This run uses the IHP SG13G2 PDK with a modified .lib file. The gates' delay, capacitance and power values were changed, so the results differ from those of the original IHP SG13G2. The other PDK files (.lef, .gds, wire RC) are unchanged.

## src/rtl/v_hier_qmon.sv

```systemverilog
// v_hier_qmon
//   Watches the hierarchy sub-block's output vector (qvec). The vector is
//   brought into the clk domain through a two-stage synchroniser. Every bit
//   change becomes an event tagged with a free-running timestamp and a
//   per-bit rise mask. Events are queued in a small FIFO and drained to a
//   valid/ready sink. Events that arrive while the FIFO is full are dropped
//   and counted in a saturating counter.
//
// Ports
//   clk        rising-edge clock
//   reset_l    asynchronous active-low reset
//   qvec       monitored vector (may be asynchronous to clk)
//   enable     event capture enable; the change detector keeps tracking when low
//   out_valid  FIFO head entry valid
//   out_ready  sink accepts the head entry
//   out_vec    synchronised vector value at the event (0 when idle)
//   out_rise   bits that went 0->1 at the event (0 when idle)
//   out_ts     timestamp of the event (0 when idle)
//   level      current FIFO occupancy
//   ovf_count  dropped-event count, saturating at 255, cleared only by reset
module v_hier_qmon #(
  parameter int WIDTH = 4,
  parameter int DEPTH = 4,
  parameter int TSW   = 8
) (
  input  logic                     clk,
  input  logic                     reset_l,
  input  logic [WIDTH-1:0]         qvec,
  input  logic                     enable,
  output logic                     out_valid,
  input  logic                     out_ready,
  output logic [WIDTH-1:0]         out_vec,
  output logic [WIDTH-1:0]         out_rise,
  output logic [TSW-1:0]           out_ts,
  output logic [$clog2(DEPTH):0]   level,
  output logic [7:0]               ovf_count
);

  localparam int AW = $clog2(DEPTH);
  localparam int PW = AW + 1;

  logic [WIDTH-1:0] sync1, sync2, prev;
  logic [WIDTH-1:0] cur, rise;
  logic             change;
  logic [TSW-1:0]   ts;

  // Pointers carry one extra MSB so full and empty are distinguishable.
  logic [PW-1:0]    wptr, rptr;

  logic [WIDTH-1:0] mem_vec  [DEPTH];
  logic [WIDTH-1:0] mem_rise [DEPTH];
  logic [TSW-1:0]   mem_ts   [DEPTH];

  logic push_req, pop, full, do_push, ovf;

  always_comb begin
    cur      = sync2;
    change   = (cur != prev);
    rise     = cur & ~prev;
    push_req = enable & change;
    level    = wptr - rptr;
    out_valid = (level != '0);
    full     = (level == PW'(DEPTH));
    pop      = out_valid & out_ready;
    // A pop on a full FIFO frees the slot the same edge, so the push lands.
    do_push  = push_req & (~full | pop);
    ovf      = push_req & full & ~pop;
  end

  always_comb begin
    out_vec  = '0;
    out_rise = '0;
    out_ts   = '0;
    if (out_valid) begin
      out_vec  = mem_vec[rptr[AW-1:0]];
      out_rise = mem_rise[rptr[AW-1:0]];
      out_ts   = mem_ts[rptr[AW-1:0]];
    end
  end

  always_ff @(posedge clk or negedge reset_l) begin
    if (!reset_l) begin
      sync1     <= '0;
      sync2     <= '0;
      prev      <= '0;
      ts        <= '0;
      wptr      <= '0;
      rptr      <= '0;
      ovf_count <= '0;
    end else begin
      sync1 <= qvec;
      sync2 <= sync1;
      prev  <= sync2;
      ts    <= ts + TSW'(1);
      if (do_push) wptr <= wptr + PW'(1);
      if (pop)     rptr <= rptr + PW'(1);
      if (ovf && (ovf_count != '1)) ovf_count <= ovf_count + 8'd1;
    end
  end

  // Storage needs no reset: entries are only visible between rptr and wptr.
  always_ff @(posedge clk) begin
    if (do_push) begin
      mem_vec[wptr[AW-1:0]]  <= cur;
      mem_rise[wptr[AW-1:0]] <= rise;
      mem_ts[wptr[AW-1:0]]   <= ts;
    end
  end

endmodule

```

## config.mk

```make
export PLATFORM = ihp-sg13g2
export DESIGN_NAME = v_hier_qmon
export DESIGN_NICKNAME = d
export VERILOG_FILES = /design/src/rtl/v_hier_qmon.sv
export SDC_FILE = /design/constraint.sdc
export NUM_CORES = 1
export LEC_CHECK = 0
export BUFFER_PORTS_ARGS = -buffer_cell sg13g2_buf_2
export CORE_MARGIN = 24
export CORE_UTILIZATION = 43
export CTS_CLUSTER_SIZE = 4
export DETAILED_ROUTE_END_ITERATION = 10
export LIB_FILES = /design/modified/sg13g2_stdcell_typ_1p20V_25C.lib
export SETUP_SLACK_MARGIN = 0.5
export SYNTH_ARGS = -nofsm -noshare
export SYNTH_HDL_FRONTEND = slang
export SYNTH_SLANG_ARGS = --single-unit
export TNS_END_PERCENT = 50
```

## constraint.sdc

```tcl
create_clock -name clk -period 1.8 [get_ports clk]
set_clock_uncertainty 0.1 [all_clocks]
set_input_delay 0.45 -clock clk [delete_from_list [all_inputs] [get_ports clk]]
set_output_delay 0.45 -clock clk [all_outputs]
set_load 0.01 [all_outputs]
```

## ihp-sg13g2_excerpts/config.mk

```make
# Some lines of ihp-sg13g2/config.mk
# The design's config.mk overrides what is set with ?=.
export DONT_USE_CELLS += \
sg13g2_lgcp_1 \
sg13g2_sighold \
sg13g2_slgcp_1 \
sg13g2_dfrbp_2
export MIN_ROUTING_LAYER    ?= Metal2
export MAX_ROUTING_LAYER    ?= Metal5
```

## ihp-sg13g2_excerpts/tech.lef

```lef
# Some lines of ihp-sg13g2/lef/sg13g2_tech.lef
LAYER Metal2
  TYPE ROUTING ;
  DIRECTION VERTICAL ;
  PITCH 0.48 ;
  WIDTH 0.20 ;
END Metal2
LAYER Metal3
  TYPE ROUTING ;
  DIRECTION HORIZONTAL ;
  PITCH 0.42 ;
  WIDTH 0.20 ;
END Metal3
LAYER Metal4
  TYPE ROUTING ;
  DIRECTION VERTICAL ;
  PITCH 0.48 ;
  WIDTH 0.20 ;
END Metal4
LAYER Metal5
  TYPE ROUTING ;
  DIRECTION HORIZONTAL ;
  PITCH 0.42 ;
  WIDTH 0.20 ;
END Metal5
# Some lines of ihp-sg13g2/lef/sg13g2_stdcell.lef
SITE CoreSite
  CLASS CORE ;
  SIZE 0.48 BY 3.78 ;
END CoreSite
```

## ihp-sg13g2_excerpts/setRC.tcl

```tcl
# Some lines of ihp-sg13g2/setRC.tcl
# Resistance in kohm and capacitance in pF, per um of wire. Final timing uses extracted values instead.
set_layer_rc -layer Metal2 -resistance 2.53519E-03 -capacitance 1.69121E-04
set_layer_rc -layer Metal3 -resistance 1.54329E-03 -capacitance 1.82832E-04
set_layer_rc -layer Metal4 -resistance 6.31424E-04 -capacitance 1.66454E-04
set_layer_rc -layer Metal5 -resistance 6.84051E-04 -capacitance 8.57431E-05
set_wire_rc -signal -resistance 2.07259E-03 -capacitance 1.73072E-04
set_wire_rc -clock -resistance 2.48603E-03 -capacitance 1.44812E-04
```

## ihp-sg13g2_excerpts/modified/cells.lib

```liberty
/* modified .lib: these are not the original PDK's values */
/* An excerpt, not the whole library; the values are the modified ones that the flow read. It holds,
   for a selection of cell families, the type with the most instances after synthesis (run 1). Some
   cells of the worst setup path after synthesis (run 1) are included. Delay tables are given for
   some arcs of that path, cut to the rows and columns near its slews and loads. Of an arc's
   conditions, only those that set its delay on the path are kept. The other tables are samples, cut
   to their first index points. Other cells, attributes and tables are omitted. */
/* /design/modified/sg13g2_stdcell_typ_1p20V_25C.lib (modified) */
library (sg13g2_stdcell_typ_1p20V_25C) {
  delay_model : table_lookup;
  capacitive_load_unit (1,pf);
  leakage_power_unit : "1pW";
  time_unit : "1ns";
  voltage_unit : "1V";
  input_threshold_pct_fall : 50;
  input_threshold_pct_rise : 50;
  nom_voltage : 1.2;
  output_threshold_pct_fall : 50;
  output_threshold_pct_rise : 50;
  slew_lower_threshold_pct_fall : 20;
  slew_lower_threshold_pct_rise : 20;
  slew_upper_threshold_pct_fall : 80;
  slew_upper_threshold_pct_rise : 80;
  power_lut_template (POWER_7x7ds1) {
    variable_1 : input_transition_time;
    variable_2 : total_output_net_capacitance;
  }
  lu_table_template (TIMING_DELAY_7x7ds1) {
    variable_1 : input_net_transition;
    variable_2 : total_output_net_capacitance;
  }
  power_lut_template (passive_POWER_7x1ds1) {
    variable_1 : input_transition_time;
  }
  cell (sg13g2_a21oi_1) {
    area : 9.072;
    cell_leakage_power : 76.6996;
    pin (Y) {
      direction : "output";
      function : "!((A1*A2)+B1)";
      timing () {
        related_pin : "A1";
        timing_sense : negative_unate;
        timing_type : combinational;
        cell_rise (TIMING_DELAY_7x7ds1) {
          index_1 ("0.0186, 0.0966, 0.174");
          index_2 ("0.001, 0.0234");
          values ( \
            "0.041281, 0.157259", \
            "0.0639301, 0.185823", \
            "0.0763282, 0.209838" \
          );
        }
      }
    }
    pin (A1) {
      direction : "input";
      capacitance : 0.00319476;
    }
    pin (A2) {
      direction : "input";
      capacitance : 0.00323246;
    }
    pin (B1) {
      direction : "input";
      capacitance : 0.00305099;
    }
  }
  cell (sg13g2_and2_1) {
    area : 9.072;
    cell_leakage_power : 93.5748;
    pin (X) {
      direction : "output";
      function : "(A*B)";
      timing () {
        related_pin : "A";
        timing_sense : positive_unate;
        timing_type : combinational;
        cell_rise (TIMING_DELAY_7x7ds1) {
          index_1 ("0.0966, 0.174");
          index_2 ("0.001, 0.0234");
          values ( \
            "0.101442, 0.173292", \
            "0.123199, 0.195901" \
          );
        }
      }
    }
    pin (A) {
      direction : "input";
      capacitance : 0.00256799;
    }
    pin (B) {
      direction : "input";
      capacitance : 0.00256148;
    }
  }
  cell (sg13g2_buf_1) {
    area : 7.2576;
    cell_leakage_power : 88.2536;
    pin (X) {
      direction : "output";
      function : "A";
      timing () {
        related_pin : "A";
        timing_sense : positive_unate;
        timing_type : combinational;
        cell_rise (TIMING_DELAY_7x7ds1) {
          index_1 ("0.0186, 0.0966, 0.174");
          index_2 ("0.001, 0.0234, 0.039, 0.0648");
          values ( \
            "0.0487069, 0.113009, 0.155713, 0.226203", \
            "0.0813148, 0.146243, 0.189017, 0.259396", \
            "0.101712, 0.167363, 0.210056, 0.280553" \
          );
        }
      }
    }
    pin (A) {
      direction : "input";
      capacitance : 0.00330455;
    }
  }
  cell (sg13g2_dfrbpq_1) {
    area : 48.9888;
    cell_leakage_power : 449.254;
    pin (Q) {
      direction : "output";
      function : "IQ";
      timing () {
        related_pin : "CLK";
        timing_sense : non_unate;
        timing_type : rising_edge;
        cell_rise (TIMING_DELAY_7x7ds1) {
          index_1 ("0.0186, 0.0966, 0.174");
          index_2 ("0.0234, 0.039");
          values ( \
            "0.230418, 0.275467", \
            "0.27009, 0.315259", \
            "0.29666, 0.341818" \
          );
        }
      }
    }
    pin (CLK) {
      direction : "input";
      capacitance : 0.00335131;
      internal_power () {
        rise_power (passive_POWER_7x1ds1) {
          index_1 ("0.0186, 0.0966, 0.174");
          values ( \
            "0.00629668, 0.00607648, 0.00609153" \
          );
        }
      }
    }
    pin (D) {
      direction : "input";
      capacitance : 0.00171774;
    }
    pin (RESET_B) {
      direction : "input";
      capacitance : 0.00615486;
    }
    ff (IQ,IQN) {
      clear : "RESET_B'";
      clocked_on : "CLK";
      next_state : "D";
    }
  }
  cell (sg13g2_inv_1) {
    area : 5.4432;
    cell_leakage_power : 41.5821;
    pin (Y) {
      direction : "output";
      function : "!(A)";
      timing () {
        related_pin : "A";
        timing_sense : negative_unate;
        timing_type : combinational;
        cell_rise (TIMING_DELAY_7x7ds1) {
          index_1 ("0.0186, 0.0966, 0.174");
          index_2 ("0.001, 0.0234");
          values ( \
            "0.0306414, 0.126496", \
            "0.0593518, 0.189795", \
            "0.0736944, 0.239935" \
          );
        }
      }
    }
    pin (A) {
      direction : "input";
      capacitance : 0.00289612;
    }
  }
  cell (sg13g2_mux2_1) {
    area : 18.144;
    cell_leakage_power : 352.265;
    pin (X) {
      direction : "output";
      function : "(!S*A0)+(S*A1)";
      timing () {
        related_pin : "A0";
        timing_sense : positive_unate;
        timing_type : combinational;
        cell_rise (TIMING_DELAY_7x7ds1) {
          index_1 ("0.0186, 0.0966, 0.174");
          index_2 ("0.001, 0.0234, 0.039");
          values ( \
            "0.102647, 0.1944, 0.252074", \
            "0.148788, 0.240974, 0.298773", \
            "0.180187, 0.273533, 0.331518" \
          );
        }
      }
      internal_power () {
        related_pin : "S";
        rise_power (POWER_7x7ds1) {
          index_1 ("0.0186, 0.0966");
          index_2 ("0.001, 0.0234");
          values ( \
            "0.00953061, 0.00993024", \
            "0.0094347, 0.00981407" \
          );
        }
      }
    }
    pin (A0) {
      direction : "input";
      capacitance : 0.00311422;
    }
    pin (A1) {
      direction : "input";
      capacitance : 0.00323076;
    }
    pin (S) {
      direction : "input";
      capacitance : 0.00565635;
    }
  }
  cell (sg13g2_nand2_1) {
    area : 7.2576;
    pin (Y) {
      direction : "output";
      function : "!(A*B)";
      timing () {
        related_pin : "B";
        timing_sense : negative_unate;
        timing_type : combinational;
        cell_rise (TIMING_DELAY_7x7ds1) {
          index_1 ("0.0186, 0.0966, 0.174");
          index_2 ("0.001, 0.0234");
          values ( \
            "0.0209185, 0.0712872", \
            "0.0412669, 0.105444", \
            "0.0520909, 0.132799" \
          );
        }
      }
    }
    pin (A) {
      direction : "input";
      capacitance : 0.00285707;
    }
    pin (B) {
      direction : "input";
      capacitance : 0.00294834;
    }
  }
  cell (sg13g2_nand4_1) {
    area : 10.8864;
    cell_leakage_power : 82.4146;
    pin (Y) {
      direction : "output";
      function : "!(A*B*C*D)";
    }
    pin (A) {
      direction : "input";
      capacitance : 0.00284232;
    }
    pin (B) {
      direction : "input";
      capacitance : 0.00298024;
    }
    pin (C) {
      direction : "input";
      capacitance : 0.00299878;
    }
    pin (D) {
      direction : "input";
      capacitance : 0.00296935;
    }
  }
  cell (sg13g2_nor2_1) {
    area : 7.2576;
    pin (Y) {
      direction : "output";
      function : "!(A+B)";
      timing () {
        related_pin : "B";
        timing_sense : negative_unate;
        timing_type : combinational;
        cell_fall (TIMING_DELAY_7x7ds1) {
          index_1 ("0.174, 0.3294, 0.6408");
          index_2 ("0.001, 0.0234");
          values ( \
            "0.0447258, 0.126409", \
            "0.0564727, 0.168558", \
            "0.0716054, 0.230244" \
          );
        }
      }
    }
    pin (A) {
      direction : "input";
      capacitance : 0.00374004;
    }
    pin (B) {
      direction : "input";
      capacitance : 0.00359044;
    }
  }
  cell (sg13g2_nor2b_1) {
    area : 9.072;
    cell_leakage_power : 122.443;
    pin (Y) {
      direction : "output";
      function : "!(A+!B_N)";
    }
    pin (A) {
      direction : "input";
      capacitance : 0.00359588;
    }
    pin (B_N) {
      direction : "input";
      capacitance : 0.00278709;
    }
  }
  cell (sg13g2_or4_2) {
    area : 16.3296;
    cell_leakage_power : 120.76;
    pin (X) {
      direction : "output";
      function : "(A+B+C+D)";
      timing () {
        related_pin : "A";
        timing_sense : positive_unate;
        timing_type : combinational;
        cell_rise (TIMING_DELAY_7x7ds1) {
          index_1 ("0.0186, 0.0966, 0.174");
          index_2 ("0.001, 0.0468");
          values ( \
            "0.0606176, 0.119603", \
            "0.0960172, 0.155197", \
            "0.121787, 0.182372" \
          );
        }
      }
    }
    pin (A) {
      direction : "input";
      capacitance : 0.00315854;
    }
    pin (B) {
      direction : "input";
      capacitance : 0.00306901;
    }
    pin (C) {
      direction : "input";
      capacitance : 0.0030301;
    }
    pin (D) {
      direction : "input";
      capacitance : 0.00292501;
    }
  }
  cell (sg13g2_tiehi) {
    area : 7.2576;
    cell_leakage_power : 65.6147;
    pin (L_HI) {
      direction : "output";
      function : "1";
    }
  }
  cell (sg13g2_xnor2_1) {
    area : 14.5152;
    cell_leakage_power : 148.023;
    pin (Y) {
      direction : "output";
      function : "!(A^B)";
      internal_power () {
        related_pin : "B";
        rise_power (POWER_7x7ds1) {
          index_1 ("0.0186, 0.0966, 0.174");
          index_2 ("0.001, 0.0234, 0.039");
          values ( \
            "0.00692055, 0.00689179, 0.00673478", \
            "0.0066272, 0.00676435, 0.00673102", \
            "0.00663205, 0.00677648, 0.00672864" \
          );
        }
      }
    }
    pin (A) {
      direction : "input";
      capacitance : 0.00713967;
    }
    pin (B) {
      direction : "input";
      capacitance : 0.00646215;
    }
  }
  cell (sg13g2_xor2_1) {
    area : 14.5152;
    pin (X) {
      direction : "output";
      function : "(A^B)";
      timing () {
        related_pin : "B";
        timing_sense : positive_unate;
        timing_type : combinational;
        when : "!A";
        cell_rise (TIMING_DELAY_7x7ds1) {
          index_1 ("0.0966, 0.174");
          index_2 ("0.001, 0.0234, 0.039");
          values ( \
            "0.158202, 0.352886, 0.486424", \
            "0.189927, 0.384724, 0.518246" \
          );
        }
      }
    }
    pin (A) {
      direction : "input";
      capacitance : 0.00729649;
    }
    pin (B) {
      direction : "input";
      capacitance : 0.00652222;
    }
  }
}
```

(results with the modified .lib)
The excerpt's cells in the synthesized netlist (run 1)
instances and area
  cell type                      number  area (µm²)
  dfrbpq_1                       98      4800.9
  mux2_1                         65      1179.4
  xnor2_1                        19      275.8
  and2_1                         18      163.3
  nand4_1                        11      119.8
  nor2b_1                        11      99.8
  nand2_1                        8       58.1
  buf_1                          5       36.3
  xor2_1                         4       58.1
  inv_1                          3       16.3
  a21oi_1                        2       18.1
  nor2_1                         2       14.5
  or4_2                          1       16.3
  tiehi                          1       7.3
  types not in the excerpt (11)  41      945.3
  total                          289     7809.2

Worst setup path after synthesis (run 1), arc by arc
OpenSTA, ideal clock, no wires.

launch
  path kind = reg2out
  launch clock arrival = 0.0000 ns

arcs
  cell type  timing arc  edge in and out  input transition (ns)  load capacitance (pF)  arc delay (ns)
  dfrbpq_1   CLK->Q      rise->rise       0.0000                 0.0254                 0.2267
  xor2_1     B->X        rise->rise       0.1155                 0.0198                 0.3296
  nor2_1     B->Y        rise->fall       0.2844                 0.0028                 0.0615
  nand2_1    B->Y        fall->rise       0.0480                 0.0064                 0.0421
  buf_1      A->X        rise->rise       0.0506                 0.0275                 0.1378
  buf_1      A->X        rise->rise       0.1178                 0.0331                 0.1787
  and2_1     A->X        rise->rise       0.1404                 0.0100                 0.1428

at the end point
  data arrival time = 1.1192 ns
  required time = 1.2500 ns
  setup slack = 0.1308 ns

(results with the modified .lib)
==> impl_metrics.csv, run 1 <==
group,metric,value,unit
run_status,status,"complete, but fails checks",
run_status,violations,"max-fanout violations, negative setup slack",
yosys,yosysSeqAreaShare,61.48,%
cts,tritoncts,"done",
job,maxCapViolations,0,
placed_design,pre_cts_slack,0.1344,ns
worst_setup_path,cp-start-kind,"flop",
grt,antenna_found_initial,0,
route,drc,0,
route,routedWlPerCell,27.42,um
grt,grt_pass1_wl,19.38,mm
layout,drive_gt1_share,23.62,%
pwr,ir_drop,7.668,mV
yosys,ys_ff_latch,98,
worst_setup_path,worst_setup_path_end_kind,"primary output",
timing,post-route-period-util,103.9,%
timing,setup_viol,17,
grt,grt_usage,5.157,%
grt,grt_pass1_vias,2819,
cts,clock_path_buffers,2,
placed_design,port_buffers,35,
layout,area_delta_synth_final,23.75,%
route,vias,2539,
yosys,syn_avg_cell_area,27.02,sq um
route,drt_iter0_markers,95,
timing,setup_tns,-0.9266,ns
worst_setup_path,cp_slowest_cell,"dfrbpq_2",
worst_setup_path,arrival,1.32,ns
timing,maxSlewViolCount,0,
die,ioPinCount,36,
timing,relSlewSlack,88.95,%
timing,hold_viol_final,0,
worst_setup_path,reg2reg_slack,0.29,ns
die,start_util,43.92,%
pwr,power_density,709.3,nW/um^2
die,tapCellCount,0,
yosys,syn-cell-area,7809,sq um
placed_design,gp_congestion,0.4883,
timing,fin_crit,1.870,ns
layout,num_antenna_cells,0,
timing,tightest_slew,0.2771,ns
layout,final_common_cell,"dfrbpq_1",
grt,grt_max_degree,17,
cts,root_buffer,"buf_4",
cts,clk_pin_slew_worst_paths,0.04,ns
yosys,synthCells,289,
cts,cts_buffers,17,
timing,worst_slack,-0.07013,ns
worst_setup_path,crit_chain,"xor2_1 > nor2_1 > nand2_2 > buf_8 > and2_1 > buf_2",
die,core-area,17780,sq um
worst_setup_path,cp_top_family,"simple AND/OR/NAND/NOR gates",
timing,fmax,534.7,MHz
route,ant_nets,0,
timing,rsz0062_at_grt,"true",
route,vias_per_cell,5.605,
grt,overflow,0,
timing,drv_fanout,1,
worst_setup_path,critPathKind,"flop to primary output",
worst_setup_path,crit_required,1.25,ns
worst_setup_path,path_buf_inv,2,
die,die_w,182.8,um
die,dieArea,33400,sq um
cts,h-tree-depth,4,
cts,clock_sinks,98,
die,num_rows,35,
yosys,yosysWarnings,1,
route,wirelength,12.42,mm
layout,most-common-layout-cells,"dfrbpq_1 (85), mux2_1 (65), tiehi (64)",
placed_design,dpl.hpwl,9.004,mm
yosys,ys_types,25,
route,drtPass1Iterations,4,
pwr,leakagePower,0.6324,uW
worst_hold_path,hold_class,"input port to flop",
worst_setup_path,crit_fanout,6,
worst_setup_path,cpPeakStageDelay,0.22,ns
die,die_h,182.8,um
layout,layout.nets,449,
cts,clock_latency,0.39,ns
[power by group]
group          total (uW)  switching (uW)  internal [uW]
clock network        1420             647            774
registers            2510             288           2220
logic                2920            1150           1770
total                6850            2090           4770
[final cells by class]
class / instances / area (sq um)
clock buffers: 31 / 493.5
fillers: 917 / 8118
inverters: 3 / 18.14
multi-input cells: 173 / 2838
flip-flops and latches: 98 / 4824
tie cells: 64 / 464.5
repair buffers: 84 / 1025
[Yosys cell counts]
| cell | number | area share [%] |
|---|---|---|
| tiehi | 1 | 0.093 |
| buf_2 | 1 | 0.12 |
| nor2_1 | 2 | 0.19 |
| nand2b_1 | 3 | 0.35 |
| mux2_1 | 65 | 15 |
| and2_1 | 18 | 2.1 |
| inv_1 | 3 | 0.21 |
| a21o_1 | 1 | 0.16 |
| a21oi_1 | 2 | 0.23 |
| or4_2 | 1 | 0.21 |
| and4_1 | 2 | 0.37 |
| nor2b_1 | 11 | 1.3 |
| buf_1 | 5 | 0.46 |
| nand3_1 | 6 | 0.70 |
| or4_1 | 1 | 0.19 |
| nand4_1 | 11 | 1.5 |
| nand2_1 | 8 | 0.74 |
| xor2_1 | 4 | 0.74 |
| dfrbpq_1 | 98 | 61 |
| xnor2_1 | 19 | 3.5 |
| mux4_1 | 16 | 7.8 |
| nor4_1 | 2 | 0.28 |
| buf_4 | 4 | 0.74 |
| a21oi_2 | 1 | 0.19 |
| buf_8 | 4 | 1.2 |
[through the flow]
step / instance area [sq um] / hold slack (ns) / utilization (%) / power (uW) / std cells
floorplan: 8317 / 0.09218 / - / 4261 / 352
global placement: 8673 / 0.09479 / 48.78 / 5019 / 403
detailed placement: 8673 / 0.09284 / 48.78 / 5037 / 403
CTS: 9498 / 0.03078 / 53.42 / 6865 / 445
global route: 9663 / 0.00009642 / 54.35 / 7280 / 453
finish: 9663 / 0.04644 / 54.35 / 6854 / 453
[cells by family (layout without fill, tap and decap cells)]
kind of cell           Yosys count  count (layout)  synth area share (%)
AO/OA/AOI/OAI                    4               4                0.5809
XOR/XNOR                        23              23                 4.275
buffers and inverters           17             118                 2.742
flip-flops                      98              98                 61.48
multiplexers                    81              81                 22.91
other                            1              64               0.09294
AND/OR/NAND/NOR                 65              65                 7.923
[metal layers]
| layer | vias to the layer above | wire (um) | global-route usage, % |
|---|---|---|---|
| Metal1 | 1379 | - | - |
| Metal2 | 1149 | 6857 | 12.76 |
| Metal3 | 11 | 5517 | 8.347 |
| Metal4 | 0 | 47 | 0 |
| Metal5 | - | 0 | 0 |
[worst register-to-register path: cells and delay by family (launching register included)]
family	cells	stage delay [ns]
XOR/XNOR	1	0.18
buffers and inverters	3	0.38
flip-flops	1	0.21
multiplexers	1	0.23
AND/OR/NAND/NOR	2	0.29
[final timing paths]
check                      startpoint      endpoint  cells past startpoint
setup / recovery              rptr[0]    out_vec[1]                      6
hold / removal                qvec[3]      sync1[3]                      1
setup reg to reg              wptr[2]  mem_ts[0][4]                      7
hold reg to reg              sync1[1]        cur[1]                      0
max in group asynchronous     reset_l       prev[1]                      2
min in group asynchronous     reset_l      sync1[1]                      2
[what timing repair did]
action / CTS / global route
gates cloned: 0 / 0
pin swaps: 17 / 10
setup buffers: 11 / 6
endpoints found under the setup margin: 95 / 101
gates resized for setup: 47 / 13
hold buffers: 0 / 2
hold endpoints to repair: 0 / 2
[sequential cells by signal (all words and copies together) (netlist names)]
register   flops
cur            4
mem_rise      16
mem_ts        32
mem_vec       16
ovf_count      8
prev           4
rptr           3
sync1          4
ts             8
wptr           3
Note: power is estimated with default switching activity, not from simulation.
==> run 2, diff against run 1 <==
Settings changed: ABC_AREA set to 1, CORE_UTILIZATION 43 to 60, PLACE_DENSITY set to 0.82.
(results with the modified .lib)
==> run 2 against run 1 <==
  * The run still ends with max-fanout violations, negative setup slack unresolved
  * Sequential share of layout area down 6.9 points
  * First-iteration DRC count rose to 3.8 times the previous value
  * Clock power about the same
  * Final area up 16%
  * Die area down 13%
  * Power up 9.8%
  * Global-route usage up 3.2 points
  * Worst setup slack worse by 0.034 ns
  * Sequential power about the same
  * Critical endpoint is now out_ts[0]
  * Largest power group unchanged
==> impl_metrics.csv, run 2 <==
group,metric,value,unit
cts,tritoncts,"done",
pwr,ir_drop,17.66,mV
grt,grt_max_degree,17,
grt,grt_pass1_vias,4325,
yosys,syn_avg_cell_area,16.23,sq um
worst_setup_path,arrival,1.35,ns
worst_setup_path,crit_required,1.25,ns
placed_design,dpl.hpwl,12.77,mm
layout,drive_gt1_share,32.37,%
die,tapCellCount,0,
timing,drv_fanout,1,
yosys,synthTopCellsByArea,"dfrbpq_1 (53%), nand2_1 (14%), nand4_1 (7.7%)",
layout,fillers,557,
timing,hold_viol_final,0,
placed_design,port_buffers,35,
layout,multiInputGateArea,3759,sq um
yosys,syn-cell-area,8990,sq um
route,routedWlPerCell,25.32,um
layout,final_common_cell,"nand2_1",
layout,num_antenna_cells,0,
die,dieArea,29040,sq um
worst_setup_path,worst_setup_path_end_kind,"primary output",
timing,post-route-period-util,105.8,%
timing,fmax,525.1,MHz
job,maxCapViolations,0,
yosys,synth.largest_area_cell,"dfrbpq_1",
route,wirelength,18.46,mm
cts,root_buffer,"buf_4",
cts,cts-hold-fix-buffers,0,
timing,maxSlewViolCount,0,
route,metal4_wirelength,1.263,mm
die,num_rows,31,
yosys,yosysWarnings,1,
die,core-area,14340,sq um
die,start_util,62.68,%
cts,clock_sinks,98,
worst_hold_path,hold_class,"input port to flop",
timing,fin_crit,1.905,ns
cts,cts_buffers,17,
route,vias,4477,
die,die_w,170.4,um
yosys,synth_top_area_share,53.40,%
yosys,synth-main-ff-cell,"dfrbpq_1",
worst_setup_path,crit_fanout,6,
timing,tightest_slew,0.2753,ns
timing,rsz0062_at_grt,"true",
layout,ff_latch_area,4828,sq um
route,wl_metal3,7.330,mm
grt,grt_pass1_wl,27.91,mm
route,wl_metal2,9.807,mm
placed_design,dpl.cell_count,676,
timing,relSlewSlack,89.02,%
run_status,status,"complete, but fails checks",
layout,layout.nets,724,
grt,grt_usage,8.375,%
die,die_h,170.4,um
grt,overflow,0,
yosys,ys_types,26,
route,vias_per_cell,6.141,
run_status,violations,"max-fanout violations, negative setup slack",
yosys,synthCells,554,
route,drc,0,
timing,worst_slack,-0.1045,ns
cts,h-tree-depth,4,
cts,clock_latency,0.39,ns
yosys,synth.most_common_cell,"nand2_1",
grt,antenna_found_initial,0,
layout,area_delta_synth_final,24.82,%
timing,setup_viol,17,
cts,clk_pin_slew_worst_paths,0.04,ns
layout,most-common-layout-cells,"nand2_1 (101), nand2_2 (87), dfrbpq_1 (83)",
layout,largest_register_ffs,32,
pwr,leakagePower,0.2783,uW
placed_design,gp_congestion,0.4937,
yosys,ys_ff_latch,98,
route,drt_iter0_markers,357,
yosys,synth_commonest_cells,"nand2_1 (173), dfrbpq_1 (98), nand4_1 (64)",
worst_setup_path,critPathKind,"flop to primary output",
pwr,power_density,670.8,nW/um^2
timing,whs,0.04333,ns
layout,fin_cells,729,
yosys,yosysSeqAreaShare,53.40,%
route,drtPass1Iterations,5,
cts,clock_path_buffers,2,
route,ant_nets,0,
die,ioPinCount,36,
worst_setup_path,cp-start-kind,"flop",
==> run 2: cell count changes in the layout (fill, tap and decap cells not counted), moves of 16 or more <==
cell | before | now
mux2_1 | 65 | 0
a221oi_1 | 0 | 16
inv_1 | 2 | 28
and2_1 | 18 | 0
nand2_1 | 6 | 101
nand4_1 | 11 | 64
a21oi_1 | 0 | 18
o21ai_1 | 0 | 19
mux4_1 | 16 | 0
nand2_2 | 2 | 87
==> run 2: worst max-delay path, cell delays in order (launching register included) <==
cell	delay [ns]
dfrbpq_2	0.24
inv_8	0.07
nand2_2	0.06
inv_2	0.06
a21oi_2	0.03
nand2_2	0.03
nand3_1	0.11
buf_8	0.12
buf_8	0.08
nor2b_2	0.07
buf_2	0.08
==> run 2: worst paths after layout <==
check	from	endpoint	slack, ns	cells past startpoint
min in group asynchronous	reset_l	cur[1]	0.17	1
max in group asynchronous	reset_l	ovf_count[1]	1.10	2
worst max-delay path	rptr[1]	out_ts[0]	-0.10	10
worst min-delay path	qvec[1]	sync1[1]	0.04	1
worst max register to register	wptr[1]	ovf_count[1]	0.32	14
worst min register to register	sync1[3]	cur[3]	0.10	0
==> run 2: logic make-up (layout without fill, tap and decap cells) <==
group / count (synthesis) / after routing / share of synthesized area (%)
XOR/XNOR: 13 / 13 / 2.099
other: 1 / 64 / 0.08073
flip-flops: 98 / 98 / 53.40
AO/OA/AOI/OAI: 54 / 54 / 6.478
buffers and inverters: 75 / 187 / 8.254
AND/OR/NAND/NOR: 313 / 313 / 29.69
==> run 2: area by class of cell <==
class	instances	share of cell area (%)
flip-flops and latches	98	43.02
multi-input cells	380	33.50
clock buffers	31	4.398
repair buffers	118	12.68
clock inverters	1	0.04850
tie cells	64	4.139
inverters	37	2.215
==> run 2: per-layer routing <==
layer,part of all wire (%),GRT usage [%]
Metal5,0.29,0
Metal4,6.8,0.2651
Metal2,53,22.55
Metal3,40,11.91
==> run 2: through the flow <==
step	power, uW	cell area, sq um	setup TNS [ns]	util (%)	worst slack (ns)
final	7528	11220	-1.674	78.24	-0.1045
after global routing	7990	11220	-2.984	78.24	-0.1859
after CTS	7004	10710	-2.234	74.70	-0.1468
after detailed placement	5090	9771	0	68.12	0.04192
after global placement	4976	9771	0	68.12	0.09435
after floorplan	4263	9509	0	-	0.4385
==> run 2: report_power, final <==
group | internal, uW | switching, uW
combinational | 1610 | 1940
sequential | 2200 | 335
clock | 776 | 666
total | 4580 | 2940
==> run 2: timing repair <==
item                       in CTS  in global routing
setup buffers                  12                  9
pin swaps                       3                  9
resized for setup              89                 90
setup endpoints to repair     101                105
==> run 3, diff against run 2 <==
Settings changed: CORE_UTILIZATION 60 to 61, CTS_BUF_LIST set to sg13g2_buf_8, PLACE_DENSITY 0.82 to 0.83.
(results with the modified .lib)
==> run 3 against run 2 <==
  * The flow still finishes with violations (max-fanout violations, negative setup slack)
  * Highest routed layer unchanged
  * Critical path depth down 2
  * First-iteration DRC count up 38%
  * Combinational power up 12%
  * Sequential power about the same
  * Flip-flop and latch count unchanged
  * Largest cell class unchanged
  * Critical path type unchanged
  * Register-to-register slack worse by 0.05 ns
==> impl_metrics.csv, run 3 (synthesis results as in run 2) <==
group,metric,value,unit
route,wl_metal3,7.799,mm
route,ant_nets,0,
worst_setup_path,reg2reg_slack,0.27,ns
layout,most-common-layout-cells,"nand2_2 (134), dfrbpq_1 (89), nand4_1 (64), tiehi (64), buf_2 (58)",
worst_setup_path,cpPeakStageDelay,0.24,ns
route,drc,0,
cts,root_buffer,"buf_8",
timing,fin_crit,1.928,ns
cts,clock_path_buffers,2,
worst_setup_path,r2r_start,"wptr[1]",
placed_design,pre_cts_slack,0.009635,ns
die,die_w,169.4,um
grt,grt_pass1_wl,30.51,mm
layout,layout.nets,724,
placed_design,port_buffers,35,
worst_hold_path,hold_path_depth,0,
worst_setup_path,critPathKind,"flop to primary output",
die,start_util,63.43,%
worst_setup_path,cpMostUsedCell,"buf_2",
cts,h-tree-depth,4,
grt,grt_max_degree,17,
pwr,switching_share,40.86,%
cts,clock_latency,0.26,ns
layout,fin_cells,728,
route,metal4_wirelength,2.678,mm
worst_setup_path,cp_slowest_cell,"dfrbpq_2",
worst_hold_path,min_to,"cur[2]",
layout,area_delta_synth_final,29.34,%
timing,tightest_slew,0.2927,ns
worst_setup_path,worst_setup_path_end_kind,"primary output",
grt,overflow,0,
layout,largest_register_ffs,32,
timing,rsz0062_at_grt,"true",
grt,antenna_found_initial,0,
pwr,leakagePower,0.2539,uW
cts,cts_buffers,17,
die,dieArea,28700,sq um
pwr,internal_power,4683,uW
run_status,violations,"max-fanout violations, negative setup slack",
die,core-area,14170,sq um
timing,maxSlewViolCount,0,
route,wirelength,21.49,mm
placed_design,placed_area,9792,sq um
die,tapCellCount,0,
worst_hold_path,min_from,"sync1[2]",
cts,clk_pin_slew_worst_paths,0.04,ns
layout,final_common_cell,"nand2_2",
worst_setup_path,cp_top_family,"buffers and inverters",
route,wl_metal2,10.98,mm
worst_setup_path,path_buf_inv,4,
worst_setup_path,ff2ff_path_depth,13,
route,vias,4716,
timing,drv_fanout,1,
pwr,ir_drop,29.54,mV
timing,whs,0.1026,ns
cts,clock_sinks,98,
worst_hold_path,hold_class,"flop to flop",
timing,post-route-period-util,107.1,%
pwr,pwr-share-clk,17.6,%
route,drt_iter0_markers,492,
die,num_rows,31,
run_status,status,"complete, but fails checks",
die,die_h,169.4,um
worst_setup_path,worstSetupStartpoint,"rptr[1]",
die,ioPinCount,36,
layout,num_antenna_cells,0,
route,vias_per_cell,6.478,
layout,drive_gt1_share,38.87,%
timing,relSlewSlack,88.32,%
placed_design,dpl.hpwl,12.67,mm
timing,worst_slack,-0.1279,ns
pwr,power_frac_seq,32.3,%
layout,fin_area,11630,sq um
cts,tritoncts,"done",
route,drtPass1Iterations,5,
placed_design,gp_congestion,0.4878,
job,maxCapViolations,0,
worst_setup_path,crit_chain,"inv_8 > buf_2 > buf_2 > o21ai_1 > a21oi_1 > a221oi_1 > nor2b_2 > buf_2",
timing,hold_viol_final,0,
worst_setup_path,crit_required,1.25,ns
worst_setup_path,arrival,1.38,ns
route,routedWlPerCell,29.51,um
grt,grt_usage,9.308,%
grt,grt_pass1_vias,4450,
worst_setup_path,crit_fanout,7,
worst_setup_path,rr_endpoint,"mem_vec[1][0]",
layout,final_core_util,82.04,%
worst_setup_path,cp-start-kind,"flop",
pwr,pwr-share-comb,50.0,%
pwr,netSwitchingPower,3236,uW
timing,fmax,518.7,MHz
placed_design,dpl.cell_count,676,
timing,setup_viol,16,
pwr,power_density,681.0,nW/um^2
[run 3: timing repair]
action	4_1_cts	5_1_grt
setup endpoints to repair	95	99
hold endpoints to repair	0	0
pin swaps	20	13
resized for setup	156	70
setup buffers	18	3
hold buffers	0	0
[run 3: cell type report]
class,instances,area (sq um)
tie,64,464.5
inverter,37,244.9
multi-input combinational,380,3932
timing repair buffer,118,1693
clock inverter,14,76.20
fill,486,2546
sequential,98,4817
clock buffer,17,401.0
[run 3: power by group through the flow]
stage | Clock [uW] | Combinational [uW] | Sequential [uW]
floorplan | 0 | 1850 | 2420
finish | 1400 | 3960 | 2560
global placement | 0 | 2520 | 2480
CTS | 1390 | 3490 | 2520
global route | 1490 | 4250 | 2610
detailed placement | 0 | 2620 | 2500
[run 3: how the worst max path moves through the flow]
stage / to / slack (ns) / cells past startpoint
detailed placement: out_ts[1] / 0.01 / 8
floorplan: out_rise[0] / 0.44 / 9
CTS: out_ts[1] / -0.005 / 10
finish: out_vec[2] / -0.13 / 8
global placement: out_ts[7] / 0.1 / 8
global route: out_vec[2] / -0.18 / 7
[run 3: per-layer routing]
layer / GRT usage [%] / share of wire (%) / vias to the layer above
Metal3: 12.27 / 36 / 342
Metal1: - / - / 2207
Metal4: 1.146 / 12 / 7
Metal2: 25.50 / 51 / 2160
Metal5: 0 / 0.11 / -
[run 3: per-stage QoR]
step           setup TNS, ns  total power [uW]
4_1_cts             -0.01456              7406
3_3_place_gp               0              4998
6_report             -0.2903              7919
5_1_grt               -1.753              8354
3_5_place_dp               0              5124
2_1_floorplan              0              4263
